File: src/rtl/aidc_lite_sched_pkg.sv
// Shared types and widths for the AIDC-Lite compression-engine scheduler.
package aidc_lite_sched_pkg;

    localparam int LEN_W  = 25;
    localparam int ADDR_W = 32;

    typedef enum logic [1:0] {
        ST_OK       = 2'd0,
        ST_ZERO_LEN = 2'd1,
        ST_TIMEOUT  = 2'd2
    } status_e;

    typedef enum logic [2:0] {
        S_IDLE,
        S_ISSUE,
        S_WAIT_BUSY,
        S_WAIT_DONE,
        S_RETIRE
    } state_e;

endpackage

File: src/rtl/aidc_lite_rr_arbiter.sv
// Combinational round-robin arbiter: grants the first requester strictly after 'last', wrapping.
module aidc_lite_rr_arbiter #(
    parameter int N  = 4,
    parameter int IW = (N > 1) ? $clog2(N) : 1
) (
    input  logic [N-1:0]  req,
    input  logic [IW-1:0] last,
    output logic [N-1:0]  gnt,
    output logic [IW-1:0] idx
);

    logic [IW-1:0] cand;
    logic          found;

    always_comb begin
        gnt   = '0;
        idx   = '0;
        found = 1'b0;
        cand  = '0;
        for (int k = 1; k <= N; k++) begin
            cand = IW'((int'(last) + k) % N);
            if (!found && req[cand]) begin
                found     = 1'b1;
                gnt[cand] = 1'b1;
                idx       = cand;
            end
        end
    end

endmodule

File: src/rtl/aidc_lite_comp_sched.sv
// Shares one AIDC-Lite compression engine among NUM_REQ requesters: arbitrate, issue,
// watch the level-type done (with optional watchdog) and return a tagged completion.
module aidc_lite_comp_sched
    import aidc_lite_sched_pkg::*;
#(
    parameter int NUM_REQ     = 4,
    parameter int TIMEOUT_CYC = 0,
    parameter int ID_W        = (NUM_REQ > 1) ? $clog2(NUM_REQ) : 1
) (
    input  logic                  clk,
    input  logic                  rst,
    input  logic [NUM_REQ-1:0]    req_valid_i,
    output logic [NUM_REQ-1:0]    req_ready_o,
    input  logic [NUM_REQ*32-1:0] req_src_addr_i,
    input  logic [NUM_REQ*32-1:0] req_dst_addr_i,
    input  logic [NUM_REQ*25-1:0] req_len_i,
    output logic [31:0]           eng_src_addr_o,
    output logic [31:0]           eng_dst_addr_o,
    output logic [24:0]           eng_len_o,
    output logic                  eng_start_o,
    input  logic                  eng_done_i,
    output logic                  cpl_valid_o,
    input  logic                  cpl_ready_i,
    output logic [ID_W-1:0]       cpl_id_o,
    output logic [1:0]            cpl_status_o,
    output logic                  busy_o,
    output logic [15:0]           ok_cnt_o
);

    localparam int               TMR_W    = (TIMEOUT_CYC > 1) ? $clog2(TIMEOUT_CYC + 1) : 1;
    localparam bit               WD_EN    = (TIMEOUT_CYC > 0);
    localparam logic [TMR_W-1:0] TMR_LAST = TMR_W'((TIMEOUT_CYC > 0) ? TIMEOUT_CYC - 1 : 0);

    state_e            state_q, state_d;
    status_e           status_q, status_d;
    logic [NUM_REQ-1:0] gnt;
    logic [ID_W-1:0]   gnt_idx, rr_ptr_q, job_id_q;
    logic [ADDR_W-1:0] sel_src, sel_dst, src_q, dst_q;
    logic [LEN_W-1:0]  sel_len, len_q;
    logic [TMR_W-1:0]  timer_q;
    logic [15:0]       ok_cnt_q;
    logic              take_job, timeout_hit;

    aidc_lite_rr_arbiter #(.N(NUM_REQ), .IW(ID_W)) u_arb (
        .req  (req_valid_i),
        .last (rr_ptr_q),
        .gnt  (gnt),
        .idx  (gnt_idx)
    );

    always_comb begin
        sel_src = '0;
        sel_dst = '0;
        sel_len = '0;
        for (int i = 0; i < NUM_REQ; i++) begin
            if (gnt[i]) begin
                sel_src = req_src_addr_i[i*ADDR_W +: ADDR_W];
                sel_dst = req_dst_addr_i[i*ADDR_W +: ADDR_W];
                sel_len = req_len_i[i*LEN_W +: LEN_W];
            end
        end
    end

    assign timeout_hit = WD_EN && (timer_q == TMR_LAST);

    // Exit conditions are tested before the watchdog so a same-cycle done still reports OK.
    always_comb begin
        state_d     = state_q;
        status_d    = status_q;
        req_ready_o = '0;
        take_job    = 1'b0;
        case (state_q)
            S_IDLE: begin
                if (eng_done_i && (|req_valid_i)) begin
                    req_ready_o = gnt;
                    take_job    = 1'b1;
                    if (sel_len == '0) begin
                        state_d  = S_RETIRE;
                        status_d = ST_ZERO_LEN;
                    end else begin
                        state_d  = S_ISSUE;
                        status_d = ST_OK;
                    end
                end
            end
            S_ISSUE: state_d = S_WAIT_BUSY;
            S_WAIT_BUSY: begin
                if (!eng_done_i) begin
                    state_d = S_WAIT_DONE;
                end else if (timeout_hit) begin
                    state_d  = S_RETIRE;
                    status_d = ST_TIMEOUT;
                end
            end
            S_WAIT_DONE: begin
                if (eng_done_i) begin
                    state_d  = S_RETIRE;
                    status_d = ST_OK;
                end else if (timeout_hit) begin
                    state_d  = S_RETIRE;
                    status_d = ST_TIMEOUT;
                end
            end
            S_RETIRE: begin
                if (cpl_ready_i) state_d = S_IDLE;
            end
            default: state_d = S_IDLE;
        endcase
    end

    always_ff @(posedge clk) begin
        if (rst) begin
            state_q  <= S_IDLE;
            status_q <= ST_OK;
        end else begin
            state_q  <= state_d;
            status_q <= status_d;
        end
    end

    // Job registers double as the engine operand registers, so they hold until the next grant.
    always_ff @(posedge clk) begin
        if (rst) begin
            src_q    <= '0;
            dst_q    <= '0;
            len_q    <= '0;
            job_id_q <= '0;
            rr_ptr_q <= ID_W'(NUM_REQ - 1);
            timer_q  <= '0;
            ok_cnt_q <= '0;
        end else begin
            if (take_job) begin
                src_q    <= sel_src;
                dst_q    <= sel_dst;
                len_q    <= sel_len;
                job_id_q <= gnt_idx;
                rr_ptr_q <= gnt_idx;
            end
            if (state_q == S_ISSUE) begin
                timer_q <= '0;
            end else if (((state_q == S_WAIT_BUSY) || (state_q == S_WAIT_DONE)) && (timer_q != '1)) begin
                timer_q <= timer_q + TMR_W'(1);
            end
            if ((state_q == S_RETIRE) && cpl_ready_i && (status_q == ST_OK)) begin
                ok_cnt_q <= ok_cnt_q + 16'd1;
            end
        end
    end

    assign eng_src_addr_o = src_q;
    assign eng_dst_addr_o = dst_q;
    assign eng_len_o      = len_q;
    assign eng_start_o    = (state_q == S_ISSUE);
    assign cpl_valid_o    = (state_q == S_RETIRE);
    assign cpl_id_o       = cpl_valid_o ? job_id_q : '0;
    assign cpl_status_o   = cpl_valid_o ? status_q : ST_OK;
    assign busy_o         = (state_q != S_IDLE);
    assign ok_cnt_o       = ok_cnt_q;

endmodule

File: config.mk
export PLATFORM = asap7
export DESIGN_NAME = aidc_lite_comp_sched
export DESIGN_NICKNAME = d
export VERILOG_FILES = /design/src/rtl/aidc_lite_sched_pkg.sv /design/src/rtl/aidc_lite_rr_arbiter.sv /design/src/rtl/aidc_lite_comp_sched.sv
export SDC_FILE = /design/constraint.sdc
export NUM_CORES = 1
export LEC_CHECK = 0
export ABC_AREA = 1
export BUFFER_PORTS_ARGS = -buffer_cell BUFx3_ASAP7_75t_R
export CORE_ASPECT_RATIO = 0.5
export CORE_MARGIN = 3
export CORE_UTILIZATION = 45
export CORNER = BC
export DETAILED_ROUTE_END_ITERATION = 8
export GPL_TIMING_DRIVEN = 0
export HOLD_SLACK_MARGIN = 6.0
export PLACE_DENSITY = 0.8
export SKIP_LAST_GASP = 1
export SYNTH_ARGS = -nofsm -noshare
export SYNTH_HDL_FRONTEND = slang
export SYNTH_SLANG_ARGS = --single-unit
File: constraint.sdc
# times in ps, capacitances in fF
create_clock -name clk -period 390 [get_ports clk]
set_input_delay 78 -clock clk [delete_from_list [all_inputs] [get_ports clk]]
set_output_delay 78 -clock clk [all_outputs]
set_load 2 [all_outputs]
==> results of run 1 <==
[worst paths after layout]
path / from / endpoint / cells past startpoint
hold / removal: ok_cnt_o[1] / ok_cnt_o[1] / 1
setup reg to reg: rr_ptr_q[0] / state_q[0] / 20
setup / recovery: rr_ptr_q[1] / req_ready_o[0] / 10
hold reg to reg: ok_cnt_o[1] / ok_cnt_o[1] / 1
[sequential cells by signal, indices dropped and copies added, names as in the netlist]
signal          cells
eng_dst_addr_o     32
eng_len_o          25
eng_src_addr_o     32
job_id_q            2
ok_cnt_o           16
rr_ptr_q            2
state_q             3
status_q            1
[worst max-delay path: stages (launching register included)]
cell and delay (ps):
DFFHQNx1_ASAP7_75t_R 38, BUFx6f_ASAP7_75t_R 18, XOR2x2_ASAP7_75t_R 33, OAI21x1_ASAP7_75t_R 15, NAND2x2_ASAP7_75t_R 17, NOR2x2_ASAP7_75t_R 21, INVx5_ASAP7_75t_R 16, NOR3x1_ASAP7_75t_R 22
OR2x6_ASAP7_75t_R 28, AND2x2_ASAP7_75t_R 21, BUFx3_ASAP7_75t_R 14
[metrics by stage]
stage / total power, mW / setup TNS [ps] / setup slack [ps] / instance area [um2]
after floorplan: 2.89 / 0 / 29.7 / 117
final: 4.48 / -1.48 / -1.48 / 171
after global routing: 4.61 / -9.76 / -9.76 / 171
after CTS: 4.44 / 0 / 1.32 / 170
after global placement: 3.55 / -24.6 / -24.6 / 162
after detailed placement: 3.58 / -28.5 / -28.5 / 162
[what timing repair did]
action | in CTS | in global routing
hold buffers | 0 | 0
gates cloned | 1 | 0
setup buffers | 0 | 6
pin swaps | 1 | 3
setup endpoints to repair | 1 | 4
gates resized for setup | 2 | 3
[final cells by class]
cell class                      instances  area share
Multi-Input combinational cell        649       0.418
Timing Repair Buffer                  484       0.248
Sequential cell                       113       0.193
Clock buffer                           31      0.0510
Inverter                              150      0.0392
Buffer                                 78      0.0372
Tap cell                               82      0.0140
Clock inverter                          1    0.000426
Tie cell                                1    0.000256
[kinds of logic after synthesis]
group                  share of synthesized area
AND/OR/NAND/NOR                            0.194
buffers and inverters                      0.113
other                                   0.000373
XOR/XNOR                                 0.00273
flip-flops                                 0.281
AO/OA/AOI/OAI                              0.409
[routing by layer]
metal / GRT usage / share of wire
M2: 0.204 / 0.27
M3: 0.214 / 0.41
M4: 0.0480 / 0.11
M5: 0.138 / 0.20
M6: 0 / 0
M7: 0 / 0
[placed cells by master, fill, tap and decap left out, types with 44 or more instances in the layout]
| cell | instances |
|---|---|
| DFFHQNx1_ASAP7_75t_R | 113 |
| BUFx3_ASAP7_75t_R | 493 |
| OA211x2_ASAP7_75t_R | 44 |
| OA21x2_ASAP7_75t_R | 61 |
| OAI21x1_ASAP7_75t_R | 87 |
| NAND2x1_ASAP7_75t_R | 125 |
| AO22x1_ASAP7_75t_R | 67 |
| AO221x1_ASAP7_75t_R | 64 |
| NOR2x1_ASAP7_75t_R | 62 |
| BUFx2_ASAP7_75t_R | 62 |
| INVx1_ASAP7_75t_R | 144 |
[power by group]
group / switching (mW) / internal [mW]
Clock: 0.226 / 0.638
Sequential: 0.0964 / 0.737
Combinational: 1.52 / 1.26
==> flow_summary.rst, run 1 <==
.. list-table::
   :header-rows: 1

   * - Metric
     - Value
   * - Run status
     - finished, violations left
   * - Violations in the final reports
     - negative setup slack
   * - Area used by multi-input combinational logic
     - 71.4 um2
   * - Time the final worst path needs with I/O delays and setup
     - 391 ps
   * - Area used by sequential logic in the layout
     - 33.0 um2
   * - Yosys warning count
     - 1
   * - Arrival time of data at the critical path endpoint
     - 313 ps
   * - Most common cell in the netlist
     - INVx1_ASAP7_75t_R
   * - CP endpoint kind
     - primary output
   * - DRT Pass-1 Iters
     - 4
   * - Final weighted congestion in routability-driven placement
     - 0.620
   * - Biggest area contributors in the synthesized netlist
     - DFFHQNx1_ASAP7_75t_R, NAND2x1_ASAP7_75t_R, OAI21x1_ASAP7_75t_R
   * - M3 Wirelength
     - 2.16 mm
   * - Final HPWL DP
     - 4.56 mm
   * - Seq cells post-synth
     - 113
   * - Total DRC errors in the routed layout
     - 0
   * - Layout area overhead
     - 45.7%
   * - Slack of the critical path
     - -1.48 ps
   * - Drt via density
     - 7.70
   * - Type of the setup path with the least slack
     - reg2out
   * - Setup slack, reg-to-reg
     - 21 ps
   * - Routed length per instance
     - 3.31 um
   * - Largest fanout on the critical path
     - 13
   * - Area share of the largest cell type after synthesis
     - 0.281
   * - Worst hold path type
     - reg2reg
   * - Post-Route Hold Slack
     - 39.6 ps
   * - WL M4
     - 604 um
   * - Filler cell count in the final layout
     - 1,351
   * - Number of non-filler instances in the completed layout
     - 1,589
   * - Max Transition Viols Final
     - 0
   * - Max frequency
     - 2550 MHz
   * - TritonCTS Buffers
     - 17
   * - Unrepaired setup endpoints after global routing
     - yes
   * - Number of nets in the final layout
     - 1,858
   * - Wire length the detailed router placed on M2
     - 1.42 mm
   * - Root Buffer Master
     - BUFx8_ASAP7_75t_R
   * - Buffer levels on the longest clock path
     - 2
   * - Overall die area
     - 502 um2
   * - Most numerous cell types in the synthesized netlist
     - INVx1_ASAP7_75t_R, NAND2x1_ASAP7_75t_R, DFFHQNx1_ASAP7_75t_R
   * - Number of placed I/O pins
     - 480
   * - Wire length of the first global-routing pass
     - 7.26 mm
   * - Kind of launch point of the worst setup path
     - register
   * - Std-Cell Rows
     - 41
   * - Share of flip-flops with an asynchronous set or reset
     - 0
   * - Maximum number of pins on one net before global-route repair
     - 17
   * - Sequential element share of the synthesized area
     - 0.281
   * - Clock tree skew after final layout
     - 4.77 ps
   * - Number of hold-slack violations in the final timing report
     - 0
   * - Placeable core region
     - 252 um2
   * - Initial DRC Count
     - 295
   * - Number of buffers inserted by port buffering
     - 478
   * - Clock tree from TritonCTS
     - built
   * - Share of post-route cells with drive strength above 1
     - 0.486
   * - Utilization after layout
     - 0.678
   * - Number of levels the H-tree was split into
     - 4
   * - CP Data Required Time
     - 312 ps
   * - Post-synth cell types
     - 31
   * - Latest clock arrival within the worst-skew pair
     - 58 ps
   * - Overall overflow remaining after global route
     - 0
   * - Number of sinks handled by clock tree synthesis
     - 113
   * - Cell type with the largest total area after synthesis
     - DFFHQNx1_ASAP7_75t_R
   * - Register clock-pin slew on the reported worst setup and hold paths
     - 9 ps
   * - Final period util
     - 1.00
   * - Max rail drop VDD
     - 8.38 mV
   * - Via count of the first global-routing pass
     - 11,500
   * - Leakage power
     - 111 nW
   * - Number of cells after detailed placement
     - 1,553
   * - Syn_nets
     - 1,357
   * - Cell Area, Synth
     - 117 um2
   * - Number of diodes
     - 0
   * - Number of maximum-capacitance violations
     - 0
   * - Overall Global Routing Usage
     - 0.121
   * - Final-report setup violation count
     - 1
   * - Total number of vias
     - 12,200
   * - Prevailing post-synth register cell
     - DFFHQNx1_ASAP7_75t_R
   * - Mapped Avg Cell Area
     - 0.118 um2
   * - Die W
     - 28.8 um
   * - Slew at the pin closest to its max-slew limit
     - 61.0 ps
   * - Antenna-violating nets left
     - 0
   * - Power per standard cell area
     - 26,200 nW/um2
   * - Number of instances in the synthesized netlist
     - 993
   * - Worst slew margin relative to its limit
     - 0.809
   * - Initial core utilization
     - 0.465
   * - Final Routed Wirelength
     - 5.26 mm
   * - Die Y
     - 17.4 um
(Power assumes the default switching activity.)
==> inputs of run 2 (changes only) <==
Settings changed: MAX_ROUTING_LAYER set to M5, PLACE_DENSITY 0.8 to 0.9, TNS_END_PERCENT set to 1.
==> flow_summary.rst, run 2 (synthesis gave the netlist of run 1 again) <==
.. list-table::
   :header-rows: 1

   * - Metric
     - Value
   * - Overall overflow remaining after global route
     - 0 (unchanged)
   * - CP endpoint kind
     - primary output
   * - Slack of the critical path
     - 5.24 ps (+6.72 ps)
   * - Register clock-pin slew on the reported worst setup and hold paths
     - 8 ps (about the same)
   * - Number of buffers inserted by port buffering
     - 478 (unchanged)
   * - Worst slew margin relative to its limit
     - 0.813 (+0.00343)
   * - Max rail drop VDD
     - 9.36 mV (+12%)
   * - Number of nets in the final layout
     - 1,859 (+0.054%)
   * - Time the final worst path needs with I/O delays and setup
     - 385 ps (-6.72 ps)
   * - Post-Route Hold Slack
     - 40.7 ps (+1.16 ps)
   * - Type of the setup path with the least slack
     - reg2out
   * - Worst slack at placement
     - -23.6 ps (+4.91 ps)
   * - Largest delay share family, worst path
     - simple AND/OR/NAND/NOR gates
   * - Wire length of the first global-routing pass
     - 7.37 mm (+1.5%)
   * - Max frequency
     - 2600 MHz (+1.7%)
   * - Commonest non-fill, non-tap cells in the layout
     - BUFx3_ASAP7_75t_R, INVx1_ASAP7_75t_R, NAND2x1_ASAP7_75t_R, DFFHQNx1_ASAP7_75t_R, OAI21x1_ASAP7_75t_R
   * - Die Y
     - 17.4 um (unchanged)
   * - DRT Pass-1 Iters
     - 4 (unchanged)
   * - Run status
     - completed
   * - TritonCTS Buffers
     - 17 (unchanged)
   * - Max Transition Viols Final
     - 0 (unchanged)
   * - Number of sinks handled by clock tree synthesis
     - 113 (unchanged)
   * - Reg2Reg Launch Point
     - rr_ptr_q[1]
   * - Clock tree skew after final layout
     - 6.88 ps (+2.11 ps)
   * - Power per standard cell area
     - 25,700 nW/um2 (-2.0%)
   * - Critical-path cell with the highest stage delay
     - DFFHQNx1_ASAP7_75t_R
   * - Critical path launch point
     - rr_ptr_q[1]
   * - Number of maximum-capacitance violations
     - 0 (unchanged)
   * - Antenna-violating nets left
     - 0 (unchanged)
   * - Count of buffer and inverter cells on the critical path
     - 3 (unchanged)
   * - Overall die area
     - 502 um2 (unchanged)
   * - Arrival time of data at the critical path endpoint
     - 307 ps (-7 ps)
   * - Unrepaired setup endpoints after global routing
     - yes
   * - Latest clock arrival within the worst-skew pair
     - 60 ps (+2 ps)
   * - Number of placed I/O pins
     - 480 (unchanged)
   * - Share of post-route cells with drive strength above 1
     - 0.484 (-0.00201)
   * - Total number of vias
     - 12,200 (-0.041%)
   * - Layout area overhead
     - 44.2%
   * - Final weighted congestion in routability-driven placement
     - 0.797 (+29%)
   * - Via count of the first global-routing pass
     - 11,600 (+1.4%)
   * - Overall Global Routing Usage
     - 0.158 (+0.0376)
   * - Root Buffer Master
     - BUFx8_ASAP7_75t_R
   * - Worst hold path type
     - reg2reg
   * - Leakage power
     - 109 nW (-1.8%)
   * - Placeable core region
     - 252 um2 (unchanged)
   * - Final period util
     - 0.987 (-0.0172)
   * - Hold wc startpoint
     - ok_cnt_o[1]
   * - Largest fanout on the critical path
     - 9 (-4)
   * - Worst path max stage delay
     - 37 ps (about the same)
   * - Total DRC errors in the routed layout
     - 0 (unchanged)
   * - Drt via density
     - 7.70 (about the same)
   * - Commonest non-fill, non-tap cell in the layout
     - BUFx3_ASAP7_75t_R
   * - Std-Cell Rows
     - 41 (unchanged)
   * - CP Data Required Time
     - 312 ps (about the same)
   * - Slew at the pin closest to its max-slew limit
     - 59.9 ps (-1.10 ps)
   * - Die W
     - 28.8 um (unchanged)
   * - Number of diodes
     - 0 (unchanged)
   * - Final-report setup violation count
     - 0 (-1)
   * - Clock tree from TritonCTS
     - built
   * - Cell repeated most along the worst path
     - NOR2x1_ASAP7_75t_R
   * - Final Routed Wirelength
     - 5.33 mm (+1.2%)
   * - Routed length per instance
     - 3.36 um (+1.4%)
   * - Maximum number of pins on one net before global-route repair
     - 26 (+9)
   * - Number of hold-slack violations in the final timing report
     - 0 (unchanged)
   * - Initial core utilization
     - 0.465 (unchanged)
   * - Buffer levels on the longest clock path
     - 2 (unchanged)
   * - Number of levels the H-tree was split into
     - 4 (unchanged)
   * - Cell breakdown of the critical path
     - BUFx6f -> NAND2x1 -> NOR2x1 -> NOR2x1 -> NAND2x2 -> NOR2x2 -> BUFx3 -> NAND2x1 -> AOI21x1 -> NOR2x1 -> NOR2x1 -> BUFx3
   * - Kind of launch point of the worst setup path
     - register
   * - Setup slack, reg-to-reg
     - 16 ps (-5 ps)
   * - Initial DRC Count
     - 347 (+18%)
   * - Final HPWL DP
     - 4.66 mm (+2.2%)
==> run 2: cell count changes in the layout (fill, tap and decap cells not counted), sizes merged <==
cell	change
BUF	-2
INV	+1
OR2	-1
==> run 2: through the flow <==
step	TNS, ps	area (um2)	utilization	instances	power [mW]
global route	-10.2	169	0.671	1587	4.46
detailed placement	-23.6	162	0.640	1553	3.58
global placement	-21.9	162	0.640	1553	3.55
finish	0	169	0.671	1587	4.34
floorplan	0	117	-	993	2.89
CTS	0	169	0.668	1579	4.30
==> run 2: report_power, final <==
group          switching, mW  internal (mW)
clock network          0.215          0.498
registers             0.0964          0.737
logic                   1.53           1.26
==> run 2: path summary, 6_finish.rpt <==
check / cells after the start / to
worst max register to register: 16 / eng_dst_addr_o[15]
worst max-delay path: 12 / req_ready_o[3]
worst min register to register: 1 / ok_cnt_o[1]
worst min-delay path: 1 / ok_cnt_o[1]
==> run 2: layout make-up <==
type,instances,area (um2)
buffer,78,6.33
clock buffer,27,6.94
clock inverter,2,0.146
fill,1214,83.0
inverter,150,6.71
multi-input combinational,648,71.2
sequential,113,33.0
tap,82,2.39
tie,1,0.0437
timing repair buffer,486,42.5
==> run 2: repair_timing <==
| action | 4_1_cts | 5_1_grt |
|---|---|---|
| setup endpoints to repair | 1 | 3 |
| cloned | 0 | 0 |
| resized for setup | 2 | 0 |
| pin swaps | 0 | 2 |
| setup buffers | 0 | 8 |
| hold buffers | 0 | 0 |
==> run 2: per-layer routing <==
metal / GRT usage / vias to the layer above / wire, um
M2: 0.193 / 6110 / 1380
M7: - / - / 0
M5: 0.103 / 0 / 823
M3: 0.254 / 1192 / 2510
M1: - / 4441 / -
M4: 0.0491 / 482 / 609
M6: - / 0 / 0
==> inputs of run 3 (changes only) <==
==> constraint.sdc (replaced) <==
# times in ps, capacitances in fF
create_clock -name clk -period 390 [get_ports clk]
set_input_delay 19.5 -clock clk [delete_from_list [all_inputs] [get_ports clk]]
set_output_delay 19.5 -clock clk [all_outputs]
set_load 2 [all_outputs]
==> flow_summary.rst, run 3 (synthesis gave the netlist of run 1 again) <==
.. list-table::
   :header-rows: 1

   * - Metric
     - Value
   * - Routed length per instance
     - 3.37 um (+0.51%)
   * - Global-route layer with the greatest usage
     - M3
   * - Run status
     - finished, violations left
   * - Total number of vias
     - 14,600 (+20%)
   * - Drt via density
     - 7.76 (+0.79%)
   * - Worst path max stage delay
     - 38 ps (about the same)
   * - Final HPWL DP
     - 4.66 mm (unchanged)
   * - Clock tree skew after final layout
     - 5.41 ps (-1.47 ps)
   * - Overall overflow remaining after global route
     - 0 (unchanged)
   * - Count of buffer and inverter cells on the critical path
     - 8 (+5)
   * - Final Routed Wirelength
     - 6.36 mm (+19%)
   * - Max frequency
     - 2540 MHz (-2.3%)
   * - Worst slew margin relative to its limit
     - 0.822 (+0.00934)
   * - M3 Wirelength
     - 3.04 mm (+21%)
   * - Antenna-violating nets left
     - 0 (unchanged)
   * - Violations in the final reports
     - negative setup slack
   * - Wire length the detailed router placed on M2
     - 1.48 mm (+6.7%)
   * - Max rail drop VDD
     - 9.91 mV (+5.8%)
   * - Routing usage on M4
     - 0.0504 (+0.00137)
   * - Number of hold-slack violations in the final timing report
     - 0 (unchanged)
   * - Clock tree from TritonCTS
     - built
   * - Share of post-route cells with drive strength above 1
     - 0.569 (+0.0851)
   * - Final sum of negative setup slack
     - -8.23 ps (-8.23 ps)
   * - Root Buffer Master
     - BUFx8_ASAP7_75t_R
   * - Time the final worst path needs with I/O delays and setup
     - 394 ps (+9.05 ps)
   * - Power per standard cell area
     - 26,400 nW/um2 (+3.0%)
   * - Number of levels the H-tree was split into
     - 4 (unchanged)
   * - Number of cells after detailed placement
     - 1,553 (unchanged)
   * - DRT Pass-1 Iters
     - 4 (unchanged)
   * - Latest clock arrival within the worst-skew pair
     - 59 ps (about the same)
   * - Largest fanout on the critical path
     - 10 (+1)
   * - Maximum number of pins on one net before global-route repair
     - 17 (-35%)
   * - Total DRC errors in the routed layout
     - 0 (unchanged)
   * - Dpl cell area
     - 162 um2 (unchanged)
   * - Register clock-pin slew on the reported worst setup and hold paths
     - 10 ps (about the same)
   * - TritonCTS Buffers
     - 17 (unchanged)
   * - Arrival time of data at the critical path endpoint
     - 440 ps (+133 ps)
   * - Final Cell Area
     - 191 um2 (+13%)
   * - Filler cell count in the final layout
     - 957 (-21%)
   * - Worst slack at placement
     - 31.9 ps (+55.6 ps)
   * - Slew at the pin closest to its max-slew limit
     - 56.9 ps (-2.99 ps)
   * - Slack of the critical path
     - -3.81 ps (-9.05 ps)
   * - Max Transition Viols Final
     - 0 (unchanged)
   * - M3 global-route usage
     - 0.300 (+0.0460)
   * - Number of diodes
     - 0 (unchanged)
   * - Cell breakdown of the critical path
     - BUFx6f -> BUFx6f -> NOR2x1 -> INVx1 -> AOI21x1 -> NOR2x1 -> NOR2x1 -> AOI21x1 -> NAND2x2 -> NOR2x2 -> INVx3 -> BUFx3 -> BUFx2 -> AO22x1 -> AO221x1 -> BUFx2 -> OA21x2 -> BUFx2
   * - Unrepaired setup endpoints after global routing
     - yes
   * - Die W
     - 28.8 um (unchanged)
   * - Number of maximum-capacitance violations
     - 0 (unchanged)
   * - Buffer levels on the longest clock path
     - 2 (unchanged)
   * - Largest delay share family, worst path
     - buffers and inverters
   * - CP Data Required Time
     - 436 ps (+124 ps)
   * - Initial DRC Count
     - 350 (+0.86%)
   * - Fraction of M2 tracks used by global routing
     - 0.220 (+0.0266)
   * - Type of the setup path with the least slack
     - reg2reg
   * - Die Y
     - 17.4 um (unchanged)
   * - Number of placed I/O pins
     - 480 (unchanged)
   * - Critical-path cell with the highest stage delay
     - DFFHQNx1_ASAP7_75t_R
   * - CP endpoint kind
     - register
   * - Std-Cell Rows
     - 41 (unchanged)
   * - Via count of the first global-routing pass
     - 13,600 (+17%)
   * - Placeable core region
     - 252 um2 (unchanged)
   * - Final period util
     - 1.01 (+0.0232)
   * - Overall Global Routing Usage
     - 0.183 (+0.0245)
   * - Number of buffers inserted by port buffering
     - 478 (unchanged)
   * - Number of sinks handled by clock tree synthesis
     - 113 (unchanged)
   * - Leakage power
     - 123 nW (+13%)
   * - Overall die area
     - 502 um2 (unchanged)
   * - Worst hold path type
     - in2reg
   * - Final weighted congestion in routability-driven placement
     - 0.797 (unchanged)
   * - Layout area overhead
     - 62.7%
   * - WL M4
     - 844 um (+39%)
   * - Commonest non-fill, non-tap cell in the layout
     - BUFx3_ASAP7_75t_R
   * - Number of nets in the final layout
     - 2,156 (+16%)
   * - Number of non-filler instances in the completed layout
     - 1,884 (+19%)
   * - Final-report setup violation count
     - 4 (+4)
   * - Commonest non-fill, non-tap cells in the layout
     - BUFx3_ASAP7_75t_R, BUFx2_ASAP7_75t_R, INVx1_ASAP7_75t_R, NAND2x1_ASAP7_75t_R, DFFHQNx1_ASAP7_75t_R
   * - Wire length of the first global-routing pass
     - 8.55 mm (+16%)
   * - Initial core utilization
     - 0.465 (unchanged)
   * - Kind of launch point of the worst setup path
     - register
[run 3: cell type report]
cell class / count / area [um2] / share of cell area
buffer: 81 / 6.63 / 0.0347
tap: 82 / 2.39 / 0.0125
multi-input combinational: 648 / 71.1 / 0.372
timing repair buffer: 780 / 64.0 / 0.335
clock inverter: 2 / 0.146 / 0.000764
inverter: 150 / 6.71 / 0.0351
tie: 1 / 0.0437 / 0.000229
clock buffer: 27 / 6.94 / 0.0363
sequential: 113 / 33.0 / 0.173
[run 3: metrics by stage]
stage	hold slack (ps)	total power, mW	util
after floorplan	24.3	2.89	-
after CTS	6.07	4.84	0.750
after detailed placement	40.7	3.58	0.640
after global placement	40.1	3.55	0.640
final	7.70	5.05	0.757
after global routing	7.01	5.14	0.757
[run 3: worst paths after layout]
check	from	to	slack, ps	cells after the start
min	eng_done_i	status_q[0]	8	5
min reg2reg	ok_cnt_o[1]	ok_cnt_o[1]	41	1
max	rr_ptr_q[0]	eng_dst_addr_o[20]	-4	18
max reg2reg	rr_ptr_q[0]	eng_dst_addr_o[20]	-4	18
[run 3: layer usage]
layer	part of all wire	vias up
M4	0.13	640
M5	0.16	0
M2	0.23	7177
M3	0.48	1776
M7	0	-
M6	0	0
M1	-	5035
[run 3: worst min-delay path, cell delays in order]
cell	delay (ps)
BUFx2_ASAP7_75t_R	11
BUFx3_ASAP7_75t_R	13
AO21x1_ASAP7_75t_R	12
AO21x1_ASAP7_75t_R	13
AOI21x1_ASAP7_75t_R	6
[run 3: timing repair]
item	in CTS	in global routing
setup buffers	0	14
resized for setup	0	4
hold buffers	282	6
endpoints found under the setup margin	0	20
hold endpoints to repair	93	6
[run 3: where the power goes]
part	switching [mW]	internal [mW]
sequential	0.101	0.737
combinational	1.79	1.69
clock	0.223	0.498
total	2.12	2.93
